==> config.mk <==
export PLATFORM = ihp-sg13g2
export DESIGN_NAME = yuv2rgb_pipe_flat
export DESIGN_NICKNAME = d
export VERILOG_FILES = /design/src/rtl/yuv2rgb_pkg.sv /design/src/rtl/yuv2rgb_pipe_if.sv /design/src/rtl/rgb_clip.sv /design/src/rtl/yuv2rgb_pipe.sv /design/src/flat_wrapper.sv
export SDC_FILE = /design/constraint.sdc
export NUM_CORES = 1
export LEC_CHECK = 0
export ABC_AREA = 1
export BUFFER_PORTS_ARGS = -buffer_cell sg13g2_buf_4
export CAP_MARGIN = 25
export CELL_PAD_IN_SITES_DETAIL_PLACEMENT = 1
export CELL_PAD_IN_SITES_GLOBAL_PLACEMENT = 2
export CORE_MARGIN = 20
export CORE_UTILIZATION = 40
export CTS_CLUSTER_SIZE = 8
export DETAILED_ROUTE_END_ITERATION = 7
export PLACE_DENSITY = 0.89
export RECOVER_POWER = 100
export SLEW_MARGIN = 20
export SYNTH_ARGS = -nofsm -noshare
export SYNTH_HDL_FRONTEND = slang
export SYNTH_SLANG_ARGS = --single-unit
==> constraint.sdc <==
create_clock -name CLOCK_50_I -period 5.5 [get_ports CLOCK_50_I]
set_input_delay 1.1 -clock CLOCK_50_I [delete_from_list [all_inputs] [get_ports CLOCK_50_I]]
set_output_delay 1.1 -clock CLOCK_50_I [all_outputs]
set_load 0.01 [all_outputs]
==> src/rtl/yuv2rgb_pkg.sv <==
// Shared types and constants for the YUV-to-RGB converter: FSM states and
// BT.601 coefficients (signed, 16 fractional bits) for limited and full range.
package yuv2rgb_pkg;

   typedef enum logic [2:0] {S_IDLE, S_Y, S_V, S_U, S_OUT} state_t;

   localparam int FRAC_BITS  = 16;
   localparam int ROUND_HALF = 32768;
   localparam int COEF_W     = 19;

   typedef struct packed {
      logic signed [COEF_W-1:0] ky;
      logic signed [COEF_W-1:0] krv;
      logic signed [COEF_W-1:0] kgv;
      logic signed [COEF_W-1:0] kgu;
      logic signed [COEF_W-1:0] kbu;
   } coef_t;

   localparam coef_t COEF_LIM = '{ky:  19'sd76284,  krv: 19'sd104595,
                                  kgv: 19'sd53281,  kgu: 19'sd25624,
                                  kbu: 19'sd132251};

   localparam coef_t COEF_FULL = '{ky:  19'sd65536, krv: 19'sd91881,
                                   kgv: 19'sd46802, kgu: 19'sd22554,
                                   kbu: 19'sd116130};

endpackage

==> src/rtl/yuv2rgb_pipe_if.sv <==
// Pixel stream bundle: YUV input handshake and RGB output handshake.
// slave is the converter side, master is the source/sink side.
interface yuv2rgb_pipe_if #(
   parameter int DATA_W = 8
);
   logic              in_valid;
   logic              in_ready;
   logic [DATA_W-1:0] Y_in;
   logic [DATA_W-1:0] U_in;
   logic [DATA_W-1:0] V_in;
   logic              full_range;
   logic              out_valid;
   logic              out_ready;
   logic [DATA_W-1:0] R_out;
   logic [DATA_W-1:0] G_out;
   logic [DATA_W-1:0] B_out;

   modport slave (
      input  in_valid, Y_in, U_in, V_in, full_range, out_ready,
      output in_ready, out_valid, R_out, G_out, B_out
   );

   modport master (
      output in_valid, Y_in, U_in, V_in, full_range, out_ready,
      input  in_ready, out_valid, R_out, G_out, B_out
   );
endinterface

==> src/rtl/rgb_clip.sv <==
// One colour channel: round the 16-fraction-bit accumulator to nearest,
// drop the fraction and saturate into [0, 2^DATA_W-1].
module rgb_clip
   import yuv2rgb_pkg::*;
#(
   parameter int DATA_W = 8,
   parameter int ACC_W  = DATA_W + 20
) (
   input  logic signed [ACC_W-1:0] acc,
   output logic        [DATA_W-1:0] pix
);
   localparam int TW = ACC_W - FRAC_BITS + 1;
   localparam logic signed [TW-1:0] T_MAX = TW'((1 << DATA_W) - 1);

   logic signed [ACC_W:0]  rnd;
   logic signed [TW-1:0]   t;

   // One guard bit so the rounding add can never wrap.
   assign rnd = (ACC_W+1)'(acc) + (ACC_W+1)'(ROUND_HALF);
   assign t   = rnd[ACC_W:FRAC_BITS];

   always_comb begin
      pix = t[DATA_W-1:0];
      if (t[TW-1])        pix = '0;
      else if (t > T_MAX) pix = '1;
   end
endmodule

==> src/rtl/yuv2rgb_pipe.sv <==
// Multi-cycle YUV-to-RGB converter: Y, V and U terms are accumulated over three
// cycles on two shared multipliers, then rounded, clipped and held until taken.
module yuv2rgb_pipe
   import yuv2rgb_pkg::*;
#(
   parameter int DATA_W = 8,
   parameter int CNT_W  = 16
) (
   input  logic             CLOCK_50_I,
   input  logic             resetn,
   yuv2rgb_pipe_if.slave    bus,
   output logic [CNT_W-1:0] pix_count
);
   localparam int ACC_W = DATA_W + 20;
   localparam int SMP_W = DATA_W + 1;
   localparam int OFF_Y = 16  << (DATA_W - 8);
   localparam int OFF_C = 128 << (DATA_W - 8);

   state_t state, state_n;

   logic signed [SMP_W-1:0] y_r, u_r, v_r, y_s, u_s, v_s;
   logic                    fr_r;
   logic signed [ACC_W-1:0] acc_r, acc_g, acc_b;
   logic signed [ACC_W-1:0] acc_r_n, acc_g_n, acc_b_n;
   logic signed [ACC_W-1:0] prod0, prod1;
   logic signed [COEF_W-1:0] mul0_k, mul1_k;
   logic signed [SMP_W-1:0] mul0_x, mul1_x;
   logic [DATA_W-1:0]       r_clip, g_clip, b_clip;
   logic [DATA_W-1:0]       r_q, g_q, b_q;
   logic                    accept;
   coef_t                   k;

   assign accept = bus.in_valid && (state == S_IDLE);

   // Offset removal happens before the register so the datapath sees signed samples.
   assign y_s = SMP_W'(bus.Y_in) - (bus.full_range ? SMP_W'(0) : SMP_W'(OFF_Y));
   assign u_s = SMP_W'(bus.U_in) - SMP_W'(OFF_C);
   assign v_s = SMP_W'(bus.V_in) - SMP_W'(OFF_C);

   always_ff @(posedge CLOCK_50_I or negedge resetn) begin
      if (!resetn) state <= S_IDLE;
      else         state <= state_n;
   end

   always_comb begin
      state_n       = state;
      bus.in_ready  = 1'b0;
      bus.out_valid = 1'b0;
      case (state)
         S_IDLE: begin
            bus.in_ready = 1'b1;
            if (bus.in_valid) state_n = S_Y;
         end
         S_Y:    state_n = S_V;
         S_V:    state_n = S_U;
         S_U:    state_n = S_OUT;
         S_OUT: begin
            bus.out_valid = 1'b1;
            if (bus.out_ready) state_n = S_IDLE;
         end
         default: state_n = S_IDLE;
      endcase
   end

   always_ff @(posedge CLOCK_50_I or negedge resetn) begin
      if (!resetn) begin
         y_r  <= '0;
         u_r  <= '0;
         v_r  <= '0;
         fr_r <= 1'b0;
      end else if (accept) begin
         y_r  <= y_s;
         u_r  <= u_s;
         v_r  <= v_s;
         fr_r <= bus.full_range;
      end
   end

   assign k = fr_r ? COEF_FULL : COEF_LIM;

   // mul0: KY*y, KRV*v, KBU*u ; mul1: KGV*v, KGU*u
   always_comb begin
      mul0_k = k.ky;
      mul0_x = y_r;
      mul1_k = k.kgv;
      mul1_x = v_r;
      case (state)
         S_V: begin
            mul0_k = k.krv;
            mul0_x = v_r;
         end
         S_U: begin
            mul0_k = k.kbu;
            mul0_x = u_r;
            mul1_k = k.kgu;
            mul1_x = u_r;
         end
         default: ;
      endcase
   end

   assign prod0 = ACC_W'(mul0_k) * ACC_W'(mul0_x);
   assign prod1 = ACC_W'(mul1_k) * ACC_W'(mul1_x);

   always_comb begin
      acc_r_n = acc_r;
      acc_g_n = acc_g;
      acc_b_n = acc_b;
      case (state)
         S_Y: begin
            acc_r_n = prod0;
            acc_g_n = prod0;
            acc_b_n = prod0;
         end
         S_V: begin
            acc_r_n = acc_r + prod0;
            acc_g_n = acc_g - prod1;
         end
         S_U: begin
            acc_g_n = acc_g - prod1;
            acc_b_n = acc_b + prod0;
         end
         default: ;
      endcase
   end

   always_ff @(posedge CLOCK_50_I or negedge resetn) begin
      if (!resetn) begin
         acc_r <= '0;
         acc_g <= '0;
         acc_b <= '0;
      end else begin
         acc_r <= acc_r_n;
         acc_g <= acc_g_n;
         acc_b <= acc_b_n;
      end
   end

   // Clip the final sums directly so the result lands on the S_U -> S_OUT edge.
   rgb_clip #(.DATA_W(DATA_W), .ACC_W(ACC_W)) u_clip_r (.acc(acc_r_n), .pix(r_clip));
   rgb_clip #(.DATA_W(DATA_W), .ACC_W(ACC_W)) u_clip_g (.acc(acc_g_n), .pix(g_clip));
   rgb_clip #(.DATA_W(DATA_W), .ACC_W(ACC_W)) u_clip_b (.acc(acc_b_n), .pix(b_clip));

   always_ff @(posedge CLOCK_50_I or negedge resetn) begin
      if (!resetn) begin
         r_q <= '0;
         g_q <= '0;
         b_q <= '0;
      end else if (state == S_U) begin
         r_q <= r_clip;
         g_q <= g_clip;
         b_q <= b_clip;
      end
   end

   assign bus.R_out = r_q;
   assign bus.G_out = g_q;
   assign bus.B_out = b_q;

   always_ff @(posedge CLOCK_50_I or negedge resetn) begin
      if (!resetn)                              pix_count <= '0;
      else if (state == S_OUT && bus.out_ready) pix_count <= pix_count + CNT_W'(1);
   end
endmodule

==> src/flat_wrapper.sv <==
// flat-port wrapper written by rule: the top's interface ports become plain ports
module yuv2rgb_pipe_flat import yuv2rgb_pkg::*;
#(
   parameter int DATA_W = 8,
   parameter int CNT_W  = 16
)
  (CLOCK_50_I, resetn, pix_count, bus_in_valid, bus_Y_in, bus_U_in, bus_V_in, bus_full_range, bus_out_ready, bus_in_ready, bus_out_valid, bus_R_out, bus_G_out, bus_B_out);
  yuv2rgb_pipe_if #(.DATA_W(DATA_W)) bus_i ();
  input  logic CLOCK_50_I;
  input  logic resetn;
  output logic [CNT_W-1:0] pix_count;
  input wire logic [$bits(bus_i.in_valid)-1:0] bus_in_valid;
  input wire logic [$bits(bus_i.Y_in)-1:0] bus_Y_in;
  input wire logic [$bits(bus_i.U_in)-1:0] bus_U_in;
  input wire logic [$bits(bus_i.V_in)-1:0] bus_V_in;
  input wire logic [$bits(bus_i.full_range)-1:0] bus_full_range;
  input wire logic [$bits(bus_i.out_ready)-1:0] bus_out_ready;
  output wire logic [$bits(bus_i.in_ready)-1:0] bus_in_ready;
  output wire logic [$bits(bus_i.out_valid)-1:0] bus_out_valid;
  output wire logic [$bits(bus_i.R_out)-1:0] bus_R_out;
  output wire logic [$bits(bus_i.G_out)-1:0] bus_G_out;
  output wire logic [$bits(bus_i.B_out)-1:0] bus_B_out;
  assign bus_i.in_valid = bus_in_valid;
  assign bus_i.Y_in = bus_Y_in;
  assign bus_i.U_in = bus_U_in;
  assign bus_i.V_in = bus_V_in;
  assign bus_i.full_range = bus_full_range;
  assign bus_i.out_ready = bus_out_ready;
  assign bus_in_ready = bus_i.in_ready;
  assign bus_out_valid = bus_i.out_valid;
  assign bus_R_out = bus_i.R_out;
  assign bus_G_out = bus_i.G_out;
  assign bus_B_out = bus_i.B_out;
  yuv2rgb_pipe #(.DATA_W(DATA_W), .CNT_W(CNT_W)) u_core (.CLOCK_50_I(CLOCK_50_I), .resetn(resetn), .bus(bus_i), .pix_count(pix_count));
endmodule
==> metrics.md <==
| Metric | Value |
|---|---|
| Largest net degree at the start of global routing | 17 |
| CTS Sinks | 153 |
| Final instance area | roughly 41000 um2 |
| Syn Nets | between 3000 and 4000 |
| Tmin final | around 5.5 ns |
| Crit Path Class | flip-flop to flip-flop |
| Routed wire length per instance | approximately 28 um |
| Post-synthesis compound-gate area fraction | 11.09% |
| Max Freq | 181.2 MHz |
| Syn Inst Count | between 3000 and 4000 |
| Setup repair after global routing missed its margin | yes |
| Vias in the first global route | 21029 |
| Post-synthesis xor/xnor area fraction | between 10 and 15% |
| Post-synthesis cell type count | 36 |
| Most used cell along the critical path | buf_1 |
| # H-tree levels | 5 |
| Synth warn | 1 |
| First-pass GRT wire length | between 100000 and 150000 um |
| Starting Density | about two fifths |
| Clk_skew | approximately 0.029 ns |
| Tap Count | 0 |
| Vias per cell | approximately 6.1 |
| Remaining DRCs | 0 |
| DRT iter0 DRCs | around 1200 |
| Max-fanout violation count | 1 |
| Row count | 78 |
| DR pass1 iterations | 8 |
| CTS tree | built |
| Failing checks | max-fanout violations, negative setup slack |
| Die Ht | ~340 um |
| Register area share after synthesis | ~21% |
| Critical Path AT | between 5 and 6 ns |
| N_diodes | 0 |
| Fillers | between 6000 and 7000 |
| Worst Path Max Fanout | 7 |
| Total CTS buffers | 49 |
| Root buf cell | buf_16 |
| Startpoint Class | flip-flop |
| I/O Pins | about 70 |
| Worst-Margin Slew | between 0.6 and 0.7 ns |
| WL Metal2 | 53210 um |
| Worst path required time | roughly 5.7 ns |
| IO buf count | 70 |
| Routed Metal3 length | roughly 42000 um |
| Mux share of post-synthesis cell area | less than 1% |
| Grt total ovfl | 0 |
| Cell area after placement | roughly 36000 um2 |
| Die area | about 120000 um2 |
| Max Root-Sink Buffers | 3 |
| Reg clk slew, reported paths | 0.03 ns |
| Ys flop type | dfrbpq_1 |
| CP max-delay cell | dfrbpq_2 |
| Die W | between 300 and 400 um |
| Headroom to the max-slew limit | 73.70% |
| Synth-to-layout area growth | 13.47% |
| Worst skew pair latency | a little over 0.3 ns |
| Final Hold Viols | 0 |
| Initial antenna violation count | 0 |
| HP Class | flip-flop to flip-flop |
| Gpl congestion | roughly 0.53 |
| Syn Area/Cell | between 10 and 15 um2 |
| All-layer global routing usage | a little over a tenth |
| Final setup fails | 1 |
| Post-layout util | between 40% and 50% |
| Fin crit share | 100.3% |
| Crit end category | flip-flop |
| Hold buffers post-CTS | 0 |
| Metal4 wire len | 4772 um |
| Share of cells above drive strength 1 | 17.63% |
| Setup WS post-layout | -0.01837 ns |
| Max-slew violations | 0 |
| Final ANT Viol Nets | 0 |
| Routed wire length | between 90000 and 100000 um |
| Core area | approximately 88000 um2 |
| Max-Cap Viols | 0 |
| Post-synthesis simple-gate area fraction | 41.51% |
| Via Count | approximately 22000 |
| Status | finished, violations left |
| Synth Cell Area | 36120 um2 |
| HPWL Detailed | roughly 78000 um |
| Crit-path max cell delay | 0.23 ns |
| Largest family of logic cells by synthesized area | simple AND/OR/NAND/NOR gates |
| Total Nets Final | roughly 3600 |
| #FFs+latches synth | 153 |
-- cells in the mapped netlist, types with 5 or more instances --
master      n  area (um2)
nand2_1   636        4616
nor2_1    312        2264
inv_1     309        1682
nand3_1   287        2604
a21oi_1   225        2041
xnor2_1   224        3251
nand2_2   188        2047
dfrbpq_1  153        7495
xor2_1    142        2061
nand2b_1  122        1107
o21ai_1   118        1070
nor2b_1    73       662.3
nor2_2     46       500.8
buf_8      43        1014
and2_1     36       326.6
a21o_1     32       406.4
buf_1      27       196.0
nand3b_1   24       304.8
a21oi_2    23       333.8
buf_4      21       304.8
inv_2      21       152.4
buf_2      18       163.3
nand2b_2   14       203.2
a22oi_1    13       141.0
nor3_1     12       108.9
buf_16     10       453.6
inv_4      10       108.9
mux2_1     10       181.4
or2_1       8       72.58
nor2b_2     6       76.20
nand4_1     5       54.43
-- per-layer routing --
metal / GRT usage [%] / part of all wire, % / vias up
Metal2: 26.13 / 53 / 10134
Metal1: - / - / 10859
Metal4: 0.3124 / 4.8 / 13
Metal3: 16.43 / 42 / 645
Metal5: 0 / 0.084 / -
-- critical path: cells and delay by family, from the launching register on --
family	cells	cell delay [ns]
buffers and inverters	23	1.75
DFF	1	0.23
AOI/OAI and AO/OA	6	0.66
xor gates and xnor gates	7	1.02
and+or+nand+nor	20	1.71
-- cells in the final DEF (no fill, tap or decap), drive strengths merged, types with 79 or more instances in the layout --
cell and n:
nand3 287, a21oi 248, nand2b 136, nor2 358, nor2b 79, buf 499
nand2 824, o21ai 118, dfrbpq 153, xor2 142, xnor2 224, inv 350
-- metrics by stage --
step	worst slack [ns]	TNS (ns)	hold WS [ns]	std cells
global route	-0.3766	-5.925	0.2968	3563
CTS	-0.009162	-0.009162	0.2837	3329
floorplan	0.9745	0	0.2675	3176
detailed placement	-0.4146	-8.832	0.2738	3245
global placement	-0.1836	-3.594	0.2715	3245
finish	-0.01837	-0.01837	0.2812	3563
-- flip-flops by register name, summed over array words and instances, names as in the netlist --
name / cells
u_core.acc_g: 28
u_core.v_r: 8
u_core.y_r: 9
u_core.bus.B_out: 8
u_core.bus.R_out: 8
u_core.state: 3
u_core.u_r: 8
u_core.fr_r: 1
u_core.acc_r: 28
u_core.bus.G_out: 8
u_core.pix_count: 16
u_core.acc_b: 28
-- cell type report --
cell class	count	area [um2]	share of cell area [%]
Clock buffer	49	2223	5.423
Clock inverter	7	38.10	0.09296
Inverter	343	2007	4.896
Multi-Input combinational cell	2561	24940	60.83
Sequential cell	153	7503	18.30
Timing Repair Buffer	450	4284	10.45
-- logic make-up after synthesis --
logic type | Yosys count
DFF | 153
and+or+nand+nor | 1773
muxes | 10
buffers and inverters | 462
AOI/OAI and AO/OA | 412
xor gates and xnor gates | 366
-- path summary, 6_finish.rpt --
kind	startpoint	end	slack [ns]	cells past startpoint
setup / recovery	u_core.state[1]$_DFFE_PN0P_	u_core.bus.G_out[1]$_DFFE_PN0P_	-0.02	56
hold / removal	u_core.pix_count[15]$_DFFE_PN0P_	u_core.pix_count[15]$_DFFE_PN0P_	0.28	1
setup reg to reg	u_core.state[1]$_DFFE_PN0P_	u_core.bus.G_out[1]$_DFFE_PN0P_	-0.02	56
hold reg to reg	u_core.pix_count[15]$_DFFE_PN0P_	u_core.pix_count[15]$_DFFE_PN0P_	0.28	1
max in group asynchronous	resetn	u_core.v_r[4]$_DFFE_PN0P_	3.20	5
min in group asynchronous	resetn	u_core.bus.R_out[4]$_DFFE_PN0P_	1.17	1
-- repair_timing --
action,4_1_cts,5_1_grt
gates resized for setup,3,152
gates cloned,0,0
setup buffers,28,236
endpoints found under the setup margin,26,36
pin swaps,15,170
Power is not shown: default switching activity piles up to over one toggle a cycle in this logic, so the estimate is an artifact.
